$ cat config.mk
export PLATFORM = asap7
export DESIGN_NAME = tc_psum_sched
export DESIGN_NICKNAME = d
export VERILOG_FILES = /design/src/rtl/tc_psum_sched.sv
export SDC_FILE = /design/constraint.sdc
export NUM_CORES = 1
export LEC_CHECK = 0
export ABC_CLOCK_PERIOD_IN_PS = 290
export BUFFER_PORTS_ARGS = -buffer_cell BUFx4_ASAP7_75t_R
export CORE_UTILIZATION = 45
export CORNER = TC
export CTS_BUF_LIST = BUFx4_ASAP7_75t_R
export DETAILED_ROUTE_END_ITERATION = 10
export HOLD_SLACK_MARGIN = 8.0
export PLACE_DENSITY = 0.8
export SYNTH_ARGS = -nofsm -noshare
export SYNTH_HDL_FRONTEND = slang
export SYNTH_SLANG_ARGS = --single-unit
$ cat constraint.sdc
# times in ps, capacitances in fF
create_clock -name clk -period 290 [get_ports clk]
set_input_delay 14.5 -clock clk [delete_from_list [all_inputs] [get_ports clk]]
set_output_delay 14.5 -clock clk [all_outputs]
set_load 1 [all_outputs]
$ cat src/rtl/tc_psum_sched.sv
// Job sequencer for the tc_psum accumulator: stamps tile beats with row/col, inserts group-change
// bubbles, forces the final writeback and requests readout. Optional macro: TC_PSUM_SCHED_PERF_EN.
module tc_psum_sched #(
  parameter int M       = 16,
  parameter int N       = 16,
  parameter int TILE_M  = 4,
  parameter int TILE_N  = 4,
  parameter int DW_DATA = 8,
  parameter int DW_POS  = 4,
  parameter int DW_K    = 8
) (
  input  logic                               clk,
  input  logic                               rst,
  input  logic                               start,
  input  logic [DW_K-1:0]                    cfg_k_steps,
  output logic                               busy,
  output logic                               done,
  input  logic                               s_valid,
  output logic                               s_ready,
  input  logic [TILE_M*TILE_N*DW_DATA-1:0]   s_data,
  output logic [DW_POS-1:0]                  psum_row,
  output logic [DW_POS-1:0]                  psum_col,
  output logic [TILE_M*TILE_N*DW_DATA-1:0]   psum_in,
  output logic                               psum_input_en,
  output logic                               psum_out_en,
  input  logic                               psum_out_valid,
  output logic [31:0]                        perf_stall_cnt
);
  localparam int BW   = TILE_M*TILE_N*DW_DATA;
  localparam int CG_N = N/TILE_N;
  localparam int RT_N = M/TILE_M;

  typedef enum logic [2:0] {IDLE, ACCUM, BUBBLE, FLUSH, SETTLE, OUT} state_t;

  state_t            state_q, state_d;
  logic [DW_K-1:0]   k_q, k_d, kc_q, kc_d;
  logic [DW_POS-1:0] rt_q, rt_d, cg_q, cg_d;
  logic [DW_POS-1:0] row_q, row_d, col_q, col_d;
  logic [BW-1:0]     in_q, in_d;
  logic              en_q, en_d, out_en_q, out_en_d;
  logic              busy_q, busy_d, done_q, done_d;
  logic              beat;

  assign s_ready = (state_q == ACCUM);
  assign beat    = s_valid & s_ready;

  always_comb begin
    state_d  = state_q;
    k_d      = k_q;
    kc_d     = kc_q;
    rt_d     = rt_q;
    cg_d     = cg_q;
    busy_d   = busy_q;
    done_d   = 1'b0;
    en_d     = 1'b0;
    row_d    = '0;
    col_d    = '0;
    in_d     = '0;
    out_en_d = 1'b0;
    case (state_q)
      IDLE: begin
        if (start) begin
          k_d     = (cfg_k_steps == '0) ? DW_K'(1) : cfg_k_steps;
          kc_d    = '0;
          rt_d    = '0;
          cg_d    = '0;
          busy_d  = 1'b1;
          state_d = ACCUM;
        end
      end
      ACCUM: begin
        // input_en stays high on empty cycles so tc_psum keeps its column tag
        en_d  = 1'b1;
        row_d = DW_POS'(rt_q * TILE_M);
        col_d = DW_POS'(cg_q * TILE_N);
        if (beat) begin
          in_d = s_data;
          if (kc_q == k_q - DW_K'(1)) begin
            kc_d = '0;
            if (rt_q == DW_POS'(RT_N-1)) begin
              rt_d = '0;
              if (cg_q == DW_POS'(CG_N-1)) begin
                state_d = FLUSH;
              end else begin
                cg_d    = cg_q + DW_POS'(1);
                state_d = BUBBLE;
              end
            end else begin
              rt_d = rt_q + DW_POS'(1);
            end
          end else begin
            kc_d = kc_q + DW_K'(1);
          end
        end
      end
      BUBBLE: begin
        en_d    = 1'b1;
        col_d   = DW_POS'(cg_q * TILE_N);
        state_d = ACCUM;
      end
      FLUSH: begin
        en_d    = 1'b1;
        state_d = SETTLE;
      end
      SETTLE: begin
        out_en_d = 1'b1;
        state_d  = OUT;
      end
      OUT: begin
        if (psum_out_valid) begin
          done_d  = 1'b1;
          busy_d  = 1'b0;
          state_d = IDLE;
        end else begin
          out_en_d = 1'b1;
        end
      end
      default: state_d = IDLE;
    endcase
  end

  always_ff @(posedge clk) begin
    if (rst) begin
      state_q  <= IDLE;
      k_q      <= '0;
      kc_q     <= '0;
      rt_q     <= '0;
      cg_q     <= '0;
      row_q    <= '0;
      col_q    <= '0;
      in_q     <= '0;
      en_q     <= 1'b0;
      out_en_q <= 1'b0;
      busy_q   <= 1'b0;
      done_q   <= 1'b0;
    end else begin
      state_q  <= state_d;
      k_q      <= k_d;
      kc_q     <= kc_d;
      rt_q     <= rt_d;
      cg_q     <= cg_d;
      row_q    <= row_d;
      col_q    <= col_d;
      in_q     <= in_d;
      en_q     <= en_d;
      out_en_q <= out_en_d;
      busy_q   <= busy_d;
      done_q   <= done_d;
    end
  end

  assign psum_row      = row_q;
  assign psum_col      = col_q;
  assign psum_in       = in_q;
  assign psum_input_en = en_q;
  assign psum_out_en   = out_en_q;
  assign busy          = busy_q;
  assign done          = done_q;

`ifdef TC_PSUM_SCHED_PERF_EN
  logic [31:0] stall_q, stall_d;

  always_comb begin
    stall_d = stall_q;
    if (state_q == IDLE && start)
      stall_d = '0;
    else if (state_q == ACCUM && !s_valid && stall_q != 32'hFFFF_FFFF)
      stall_d = stall_q + 32'd1;
  end

  always_ff @(posedge clk) begin
    if (rst) stall_q <= '0;
    else     stall_q <= stall_d;
  end

  assign perf_stall_cnt = stall_q;
`else
  assign perf_stall_cnt = '0;
`endif
endmodule

Word level (Yosys, flattened, before mapping)

Cells that the tools add are included.

Register bits after elaboration: 167
Input bits: 141
Output and inout bits: 173

$add $sub $neg: 4
Eq/ne operators: 14
Multiplexer cells: 29
Bitwise operators: 5
Reduce and logical (&&, ||, !) cells: 16

Operators with widths:

| cell                | number |
|---|---|
| $mux 4              | 8 |
| $mux 8              | 4 |
| $pmux 3 s6          | 1 |
| $pmux 4 s2          | 2 |
| $pmux 8 s2          | 1 |
| $mux 3              | 5 |
| $add 4x1->4 const B | 2 |
| $add 8x1->8 const B | 1 |
| $eq 4x2->1 const B  | 2 |
| $eq 8x8->1          | 1 |
| $logic_not 8->1     | 1 |
| $reduce_or 2->1     | 4 |
| $sub 8x1->8 const B | 1 |
| $eq 3x2->1 const B  | 2 |
| $eq 3x3->1 const B  | 2 |
| $mux 1              | 6 |
| $ne 2x1->1 const B  | 3 |
| $ne 2x2->1 const B  | 3 |
| $reduce_and 3->1    | 2 |
| $reduce_and 6->1    | 1 |
| $reduce_or 3->1     | 2 |
| $reduce_and 5->1    | 1 |
| $not 1->1           | 4 |
| $pmux 1 s2          | 2 |
| other kinds (6)     | 7 |

Longest topological paths before layout

Gate-level depths: netlist of the first run.

Word-level depth: 6
Mapped depth: 8

Worst setup path after synthesis of the first run

No wires, ideal clock.

Path kind: register to register
Start point: register k_q[1]
End point: register kc_q[1]
Setup time: 6.8 ps
Arrival: 296.6 ps
Setup slack: -13.4 ps
Stages on the path, launching flop included: 9
Buffers on the path: 2
Clock period less this slack: 303.4 ps
Cells stage by stage: DFFHQNx1 > AND3x1 > XNOR2x2 > AO21x2 > OR2x2 > BUFx6f > OA211x2 > BUFx6f > OA211x2

Word-level cells in the longest chain between the ends: 5

Ends and longest elaborated chain:

| item                     | RTL line | RTL |
|---|---|---|
| start: declaration       | 36       | `logic [DW_K-1:0] k_q, k_d, kc_q, kc_d;` |
| start signal: assignment | 138      | `k_q <= k_d;` |
| $sub 8x1->8              | 78       | `if (kc_q == k_q - DW_K'(1)) begin` |
| $eq 8x8->1               | 78       |  |
| $mux 8                   | 78       |  |
| $mux 8                   | 76       | `if (beat) begin` |
| $pmux 8 s2               | 60       | `case (state_q)` |
| end signal: assignment   | 139      | `kc_q <= kc_d;` |
| end: declaration         | 36       |  |

No other way between the ends. The select of a mux whose other input is x is not followed.
A chain may end at the register's enable or synchronous reset.

Worst setup path after layout of the first run

Start point: register k_q[0]
End point: register kc_q[1]

Same word-level chain as after synthesis.

==> results of run 1 <==
area by class of cell:
type	instances	area share
Clock inverter	14	0.0135
Clock buffer	18	0.0117
Tie cell	36	0.0100
Inverter	157	0.0438
Multi-Input combinational cell	281	0.180
Tap cell	102	0.0190
Timing Repair Buffer	780	0.419
Sequential cell	163	0.303
through the flow:
step	instances	util	hold slack [ps]	area [um2]	total power, mW
3_5_place_dp	1042	0.615	42.3	118	0.914
3_3_place_gp	1042	0.615	42.0	118	0.912
6_report	1551	0.817	7.39	157	1.43
5_1_grt	1551	0.817	3.75	157	1.45
2_1_floorplan	712	-	17.1	89.7	0.835
4_1_cts	1291	0.718	-45.0	138	1.34
synth_stat cells (2+ instances only):
library cell / n
DFFHQNx1: 163
INVx1: 157
AND3x1: 140
BUFx2: 73
NOR2x1: 17
AND2x2: 14
OA211x2: 14
NAND2x1: 13
OR3x1: 11
AO221x1: 7
OR4x1: 7
OAI21x1: 6
OR2x2: 6
XOR2x2: 6
AND4x1: 5
AO21x1: 5
AOI21x1: 5
XNOR2x2: 4
BUFx6f: 2
NOR3x1: 2
OA21x2: 2
OA31x2: 2
XNOR2x1: 2
worst paths after layout:
kind	startpoint	to	slack (ps)	cells past startpoint
setup / recovery	k_q[0]	kc_q[1]	-3	6
hold / removal	s_data[111]	psum_in[111]	7	5
setup reg to reg	k_q[0]	kc_q[1]	-3	6
hold reg to reg	cg_q[1]	psum_col[3]	70	2
logic make-up (layout without fill, tap and decap cells):
logic type	after synthesis	after routing	synth area share
other	1	36	0.000496
flip-flops	163	163	0.539
buffers and inverters	232	969	0.142
AND/OR/NAND/NOR	222	222	0.229
XOR/XNOR	12	12	0.0222
AO/OA/AOI/OAI	47	47	0.0681
placed cells by master, fill, tap and decap left out, drive strengths merged:
cell     count
NAND2       14
TIELO       36
AND4         6
AO221        7
AOI211       1
AO211        1
CKINVDC      3
XOR2         6
OR4          8
AOI21        5
AO31         1
DFFHQN     163
AO21         6
INV        168
NOR2        18
OAI21        6
OR5          1
AND3       140
AO22         1
AO32         1
AND5         2
OA211       14
OA31         2
XNOR2        6
NOR3         2
AND2        14
OR2          6
BUF        798
OR3         11
OA21         2
sequential cells by signal (all words and copies together), names as in the netlist:
signal         flops
busy               1
cg_q               4
done               1
k_q                8
kc_q               8
psum_col           2
psum_in          128
psum_input_en      1
psum_out_en        1
psum_row           2
rt_q               4
state_q            3
repair_timing:
item	in CTS	in global routing
hold buffers	216	259
setup endpoints to repair	12	15
pin swaps	7	4
hold endpoints to repair	150	145
gates resized for setup	2	3
setup buffers	1	1
metal layers:
metal / wire (um) / vias to the layer above
M1: - / 3561
M2: 1100 / 4942
M3: 1820 / 1169
M4: 627 / 246
M5: 235 / 8
M6: 10 / 0
M7: 0 / -
report_power, final:
group	internal [mW]	leakage, nW	total, mW	switching (mW)
Sequential	0.684	36.1	0.696	0.0116
Clock	0.143	4.02	0.427	0.284
Combinational	0.185	123	0.304	0.119
critical path: cells and delay by family (launching register included):
family          cells  cell delay (ps)
compound gates      3              117
simple gates        3               97
flops               1               76
==> results by group, run 1 <==
Placed design
  – Dpl ws: -6.13 ps
  – Placer Congestion: 0.540
  – I/O Buffers: 277
  – DP HPWL: 1.65 mm

Setup path
  – Arrival time at the worst endpoint: 369 ps
  – Worst path slowest cell: DFFHQNx2
  – Critical Path, Cell by Cell: AND5x2 -> AND2x4 -> OR3x1 -> AO211x2 -> OA211x2 -> OA211x2
  – Worst setup path category: reg -> reg
  – CP Capture Type: flop
  – CP max FO: 8
  – Startpoint types: flop
  – Crit path top cell by count: OA211x2
  – Crit-path max cell delay: 76 ps
  – Worst EP required: 366 ps

Finish
  – Area delta synth->final: 77.8%
  – Filler cell count: 537
  – Area of the multi-input gates: 28.2 um2
  – Ant. Diodes: 0
  – Register area: 47.6 um2
  – Layout cell share with drive strength beyond 1: 0.600
  – Net count, final: 1577

Timing
  – Worst Slack Setup Final: -3.22 ps
  – Endpoints failing setup: 4
  – FMAX: 3410 MHz
  – Setup_tns: -7.45 ps
  – Final Hold Fails: 0
  – Worst-Margin Slew: 270 ps
  – Slew margin rel.: 0.155
  – Tcrit/Tclk final: 1.01
  – Min Tclk post-route: 293 ps
  – RSZ-0062 raised after global routing: yes
  – Clock Skews: 6.53 ps
  – Slew Limit Fails: 0

Route
  – # DRC: 0
  – Via Count: 9926
  – Pre-Repair DR Iteration Count: 4
  – Detail Route Antenna Nets: 0
  – Wire per inst: 2.44 um
  – DR iter-0 viols: 265
  – Via density: 6.40
  – Routed wire length: 3.79 mm

GRT
  – Gr usage total: 0.128
  – First-pass GRT wire length: 4.15 mm
  – Grt ovf: 0
  – M4 Resource Use GR: 0.0665
  – Peak-usage layer in the global routing report: M2
  – GR Util M3: 0.249
  – Largest net degree at the start of global routing: 130
  – Vias in the first global route: 7505
  – Global-route M2 utilization: 0.264

Clock tree
  – Clock Path Buffers: 2
  – Worst-Skew Late Latency: 78 ps
  – Number of H-tree levels: 4
  – CTS tree: built
  – Clk sinks: 163
  – CTS buffer count: 17
  – Clk root buf: BUFx4
  – Clock transition at the registers of the reported paths: 32 ps

Synth
  – Synth top area share: 0.539
  – Synth Flop Type: DFFHQNx1
  – Yosys warning total: 1
  – Register bit count reported by yosys: 163
  – Area leader, netlist: DFFHQNx1
  – Netlist cell types: 37
  – Synthesized area per cell: 0.130 um2
  – Ys async rst share: 0
  – Dominant cells by area after synthesis: DFFHQNx1 (54%), AND3x1 (14%), INVx1 (7.8%)
  – Mapped Area: 88.2 um2
  – Register area share after synthesis: 0.539
  – Cells after Synth: 677

Status
  – Violated checks: setup timing
  – Outcome: complete, but fails checks

Floorplanning
  – Core Region: 192 um2
  – Die Y: 16.0 um
  – Total Die Area: 256 um2
  – I/O Pins: 314
  – Initial cell density of the core: 0.460
  – Row count: 51
  – Die X: 16.0 um

Power and ir drop
  – Leak Pwr: 163 nW
  – VDD IR max: 4.60 mV
  – Pwr Density: 9090 nW/um2

Job
  – MaxCap Viol Count: 0

Min path
  – Min-Delay Path Class: in -> reg
No activity file was read; power rests on OpenSTA's default activity.
==> inputs of run 2 (changes only) <==
- GPL_TIMING_DRIVEN: unset -> 0
==> run 2 against run 1 <==
- the run ends with hold timing, setup timing unresolved
- critical endpoint unchanged
- utilization increased by 3.3 points
- critical path depth grew 1
- critical path type unchanged
- sequential power barely moved
- first-iteration DRC count is 13% higher
- clock skew hardly changed
- non-clock buffer count rose by 78
- register-to-register slack lost 2 ps
- fmax down 0.75%
- sequential cell count stayed put
- clock power up 8.0%
- hold slack worse by 16 ps
==> results by group, run 2 (synthesis results as in run 1) <==
Finish
  – Filler cell count: 527 (-1.9%)
  – Area delta synth->final: 84.9%
  – Commonest non-fill, non-tap cell in the layout: BUFx2
  – Non-Filler Instances: 1629 (+5.0%)
  – Net count, final: 1655 (+4.9%)
  – Layout cell share with drive strength beyond 1: 0.621 (+0.0204)
  – Largest register FFs: 128 (unchanged)
  – Ant. Diodes: 0 (unchanged)
  – Final instance area: 163 um2 (+4.0%)
  – Most frequent cells in the layout: BUFx2 (556), BUFx4 (294), DFFHQNx1 (162), INVx1 (156), AND3x1 (140)

GRT
  – Gr usage total: 0.131 (+0.00256)
  – Vias in the first global route: 8032 (+7.0%)
  – First-pass GRT wire length: 4.22 mm (+1.8%)
  – Grt ovf: 0 (unchanged)
  – Largest net degree at the start of global routing: 19 (-85%)

Route
  – # DRC: 0 (unchanged)
  – Detail Route Antenna Nets: 0 (unchanged)
  – M4 Wirelength: 618 um (-1.4%)
  – Via Count: 10.6k (+6.6%)
  – Wl on M2: 1.20 mm (+9.0%)
  – DR iter-0 viols: 299 (+13%)
  – Routed wire length: 4.01 mm (+5.9%)
  – M3 WL post-DR: 1.95 mm (+7.4%)
  – Via density: 6.50 (+1.5%)
  – Wire per inst: 2.46 um (+0.87%)
  – Pre-Repair DR Iteration Count: 4 (unchanged)

Timing
  – FMAX: 3380 MHz (-0.75%)
  – Min Tclk post-route: 295 ps (+2.22 ps)
  – RSZ-0062 raised after global routing: yes
  – Endpoints failing setup: 6 (+2)
  – Slew margin rel.: 0.815 (+0.661)
  – Slew Limit Fails: 0 (unchanged)
  – Final Hold Fails: 12 (+12)
  – Clock Skews: 6.56 ps (+0.0274 ps)
  – Worst-Margin Slew: 59.1 ps (-211 ps)
  – Tcrit/Tclk final: 1.02 (+0.00767)
  – Worst Slack Setup Final: -5.44 ps (-2.22 ps)
  – Min Hold Slack: -8.79 ps (-16.2 ps)

Clock tree
  – Number of H-tree levels: 4 (unchanged)
  – Worst-Skew Late Latency: 79 ps (about the same)
  – Clk sinks: 163 (unchanged)
  – CTS buffer count: 17 (unchanged)
  – CTS tree: built
  – Clk root buf: BUFx4
  – Clock Path Buffers: 2 (unchanged)
  – Clock transition at the registers of the reported paths: 34 ps (+2 ps)

Floorplanning
  – Initial cell density of the core: 0.460 (unchanged)
  – Core Region: 192 um2 (unchanged)
  – I/O Pins: 314 (unchanged)
  – Row count: 51 (unchanged)
  – Total Die Area: 256 um2 (unchanged)
  – Die X: 16.0 um (unchanged)
  – Die Y: 16.0 um (unchanged)

Power and ir drop
  – Combinational power share: 0.225 (+0.012)
  – Seq pwr share: 0.466 (-0.022)
  – Pwr Density: 9150 nW/um2 (+0.64%)
  – Clock share of power: 0.309 (+0.010)
  – VDD IR max: 5.00 mV (+8.5%)
  – Internal: 1.04 mW (+2.6%)
  – Total power: 1.49 mW (+4.7%)
  – Leak Pwr: 165 nW (+1.1%)
  – Sw Share: 0.304 (+0.0138)
  – Psw: 454 uW (+9.6%)

Setup path
  – Critical Path Start: k_q[2]
  – Arrival time at the worst endpoint: 360 ps (-9 ps)
  – CP Capture Type: flop
  – Worst path bufs/invs: 1 (+1)
  – CP max FO: 8 (unchanged)
  – Stages on worst setup path: 7 (+1)
  – R2r setup slk: -5 ps (-2 ps)
  – RR Endpoint: kc_q[1]
  – CP delay by family, top: compound AO/OA/AOI/OAI gates
  – Startpoint types: flop
  – Cell count of the worst reg-to-reg path: 7 (+1)
  – Crit-path max cell delay: 69 ps (-8 ps)
  – RR Startpoint: k_q[2]
  – Critical Path End: kc_q[1]
  – Crit path top cell by count: OA211x2
  – Worst setup path category: reg -> reg
  – Worst EP required: 355 ps (-11 ps)
  – Critical Path, Cell by Cell: BUFx3 -> XNOR2x2 -> AOI21x1 -> AO31x2 -> AO211x2 -> OA211x2 -> OA211x2
  – Worst path slowest cell: DFFHQNx1

Placed design
  – Placed cell area: 121 um2 (+2.6%)
  – DP HPWL: 1.77 mm (+7.3%)
  – I/O Buffers: 277 (unchanged)
  – Placer Congestion: 0.571 (+5.8%)
  – Placed cells: 1091 (+4.7%)

Min path
  – Min-Delay Path Class: in -> reg
  – Hold Path Depth: 4 (-1)

Job
  – MaxCap Viol Count: 0 (unchanged)

Status
  – Outcome: complete, but fails checks
  – Violated checks: hold timing, setup timing
## run 2: layer usage
layer	track usage	vias to the layer above	share of wire
M4	0.0549	259	0.15
M6	0	4	0.0010
M7	0	-	0.0022
M5	0.0520	8	0.058
M3	0.274	1275	0.49
M2	0.257	5321	0.30
M1	-	3719	-
## run 2: how the worst min path moves through the flow
stage,from,slack (ps),to
2_1_floorplan,s_data[0],17,psum_in[0]
3_5_place_dp,s_data[121],42,psum_in[121]
5_1_grt,s_data[109],-12,psum_in[109]
4_1_cts,s_data[34],-45,psum_in[34]
3_3_place_gp,s_data[56],42,psum_in[56]
6_report,s_data[109],-9,psum_in[109]
## run 2: worst min-delay path: cells and delay by family
family        cells  cell delay (ps)
buf+inv           3               58
simple gates      1               16
## run 2: area by class of cell
class                           count  area [um2]  share of cell area
Timing Repair Buffer              785        65.4               0.401
Sequential cell                   163        47.5               0.292
Multi-Input combinational cell    281        28.3               0.173
Inverter                          157        6.88              0.0422
Buffer                             73        5.58              0.0342
Clock inverter                     15        3.06              0.0188
Tap cell                          102        2.97              0.0182
Clock buffer                       17        1.74              0.0106
Tie cell                           36        1.57             0.00966
## run 2: power groups by stage
stage / logic, mW / clock network (mW) / registers (mW)
2_1_floorplan: 0.113 / 0 / 0.722
3_3_place_gp: 0.199 / 0 / 0.723
3_5_place_dp: 0.200 / 0 / 0.723
4_1_cts: 0.255 / 0.448 / 0.693
5_1_grt: 0.344 / 0.475 / 0.696
6_report: 0.337 / 0.461 / 0.695
## run 2: timing repair
| action | in CTS | in global routing |
|---|---|---|
| setup buffers | 8 | 1 |
| pin swaps | 14 | 7 |
| endpoints found under the setup margin | 115 | 79 |
| hold endpoints to repair | 149 | 149 |
| hold buffers | 227 | 272 |
| gates resized for setup | 9 | 12 |
## run 2: stage by stage
stage | setup WS, ps | utilization | hold slack, ps | setup TNS [ps]
floorplan | -11.5 | - | 17.1 | -11.5
global route | -13.1 | 0.850 | -11.5 | -83.8
global placement | -19.1 | 0.631 | 42.0 | -533
detailed placement | -21.2 | 0.631 | 42.3 | -225
CTS | -6.27 | 0.745 | -45.0 | -8.70
finish | -5.44 | 0.850 | -8.79 | -16.9
==> inputs of run 3 (changes only) <==
==> constraint.sdc (replaced) <==
# times in ps, capacitances in fF
create_clock -name clk -period 290 [get_ports clk]
set_input_delay 43.5 -clock clk [delete_from_list [all_inputs] [get_ports clk]]
set_output_delay 43.5 -clock clk [all_outputs]
set_load 1 [all_outputs]
==> run 3 against run 2 <==
- the run ends with setup timing unresolved
- critical path depth is the same
- combinational power shrank 18%
- first-iteration DRC count shrank 42%
- non-clock buffer count shrank 232
- clock power shrank 2%
- clock skew grew 0.72 ps
- die area is the same
- sequential share of layout area grew 3.4 points
- critical endpoint unchanged
- largest cell class unchanged
- largest power group unchanged
==> results by group, run 3 (synthesis results as in run 1) <==
Status
  – Outcome: complete, but fails checks
  – Violated checks: setup timing

Route
  – Routed wire length: 3.10 mm (-23%)
  – Pre-Repair DR Iteration Count: 4 (unchanged)
  – DR iter-0 viols: 173 (-42%)
  – Detail Route Antenna Nets: 0 (unchanged)
  – # DRC: 0 (unchanged)
  – Via density: 6.24 (-3.9%)
  – Via Count: 8721 (-18%)
  – Wire per inst: 2.22 um (-10%)

Timing
  – Worst-Margin Slew: 59.6 ps (+0.578 ps)
  – Slew margin rel.: 0.814 (-0.00180)
  – Slew Limit Fails: 0 (unchanged)
  – FMAX: 3380 MHz (-0.17%)
  – Tcrit/Tclk final: 1.02 (+0.00171)
  – Final Hold Fails: 0 (-12)
  – Clock Skews: 7.28 ps (+0.722 ps)
  – RSZ-0062 raised after global routing: yes
  – Setup_tns: -10.5 ps (+6.36 ps)
  – Worst Slack Setup Final: -5.94 ps (-0.496 ps)
  – Min Tclk post-route: 296 ps (+0.496 ps)
  – Endpoints failing setup: 3 (-3)

Clock tree
  – Clk sinks: 163 (unchanged)
  – Clock Path Buffers: 2 (unchanged)
  – CTS buffer count: 17 (unchanged)
  – Number of H-tree levels: 4 (unchanged)
  – Worst-Skew Late Latency: 79 ps (about the same)
  – Clock transition at the registers of the reported paths: 36 ps (about the same)
  – CTS tree: built
  – Clk root buf: BUFx4

Finish
  – Net count, final: 1423 (-14%)
  – Most frequent cells in the layout: BUFx2 (325), BUFx4 (294), DFFHQNx1 (162), INVx1 (157), AND3x1 (140)
  – Area delta synth->final: 65.8%
  – Layout cell share with drive strength beyond 1: 0.552 (-0.0687)
  – Filler cell count: 707 (+34%)
  – Ant. Diodes: 0 (unchanged)
  – Largest register FFs: 128 (unchanged)
  – Final instance area: 146 um2 (-10%)
  – Commonest non-fill, non-tap cell in the layout: BUFx2

GRT
  – Vias in the first global route: 7960 (-0.90%)
  – First-pass GRT wire length: 4.19 mm (-0.66%)
  – Gr usage total: 0.131 (-0.000318)
  – Grt ovf: 0 (unchanged)
  – Largest net degree at the start of global routing: 19 (unchanged)

Setup path
  – CP Capture Type: flop
  – Worst setup path category: reg -> reg
  – R2r setup slk: -6 ps (about the same)
  – Arrival time at the worst endpoint: 369 ps (+9 ps)
  – Startpoint types: flop
  – CP max FO: 8 (unchanged)
  – Worst EP required: 363 ps (+8 ps)

Floorplanning
  – Core Region: 192 um2 (unchanged)
  – Die Y: 16.0 um (unchanged)
  – Total Die Area: 256 um2 (unchanged)
  – Row count: 51 (unchanged)
  – Die X: 16.0 um (unchanged)
  – I/O Pins: 314 (unchanged)
  – Initial cell density of the core: 0.460 (unchanged)

Min path
  – Min-Delay Path Class: in -> reg

Power and ir drop
  – VDD IR max: 4.05 mV (-19%)
  – Pwr Density: 9720 nW/um2 (+6.2%)
  – Leak Pwr: 147 nW (-10%)

Placed design
  – I/O Buffers: 277 (unchanged)
  – Placed cell area: 121 um2 (unchanged)
  – Placer Congestion: 0.571 (unchanged)
  – DP HPWL: 1.77 mm (unchanged)

Job
  – MaxCap Viol Count: 0 (unchanged)
## run 3: cell types whose count changed in the layout (fill, tap and decap cells not counted)
cell,change
BUFx3,-3
INVx2,-1
BUFx2,-231
INVx1,+1
BUFx6f,+2
## run 3: stage by stage
step	instances	hold WS (ps)	power (mW)	setup slack (ps)	util
3_3_place_gp	1091	69.7	0.922	-19.1	0.631
3_5_place_dp	1091	69.3	0.923	-21.2	0.631
4_1_cts	1354	-15.6	1.40	-6.27	0.744
2_1_floorplan	712	46.1	0.835	-11.5	-
6_report	1397	14.1	1.42	-5.94	0.762
5_1_grt	1397	10.8	1.45	-12.4	0.762
## run 3: worst paths after layout
path	start	end	cells past startpoint
max	k_q[0]	kc_q[1]	7
min	s_data[62]	psum_in[62]	4
max reg2reg	k_q[0]	kc_q[1]	7
min reg2reg	cg_q[1]	psum_col[3]	1
## run 3: area by class of cell
cell class	instances	area, um2	area share
Buffer	73	5.61	0.0384
Clock buffer	17	1.74	0.0119
Clock inverter	15	3.06	0.0209
Inverter	157	6.87	0.0470
Multi-Input combinational cell	281	28.3	0.193
Sequential cell	163	47.5	0.325
Tap cell	102	2.97	0.0203
Tie cell	36	1.57	0.0108
Timing Repair Buffer	553	48.6	0.332
## run 3: where the power goes
group          internal [mW]  switching [mW]  total, mW
clock network          0.149           0.304      0.452
registers              0.684          0.0105      0.694
logic                  0.167           0.109      0.276
## run 3: critical path, cell delays in order, from the launching register on
cell and delay [ps]:
DFFHQNx1 70, BUFx3 28, INVx1 8, OR4x2 45
AO31x2 27, AO211x2 28, OA211x2 42, OA211x2 42
## run 3: layer usage
| layer | GRT usage | wire [um] | up-vias |
|---|---|---|---|
| M7 | 0 | 2 | - |
| M6 | 0 | 0 | 2 |
| M5 | 0.0493 | 171 | 2 |
| M4 | 0.0585 | 433 | 188 |
| M3 | 0.279 | 1560 | 867 |
| M2 | 0.249 | 927 | 4407 |
| M1 | - | - | 3255 |
## run 3: what timing repair did
action | in CTS | in global routing
setup endpoints to repair | 116 | 103
hold buffers | 226 | 40
endpoints found under the hold margin | 138 | 26
setup buffers | 7 | 3
gates resized for setup | 6 | 13
pin swaps | 11 | 10
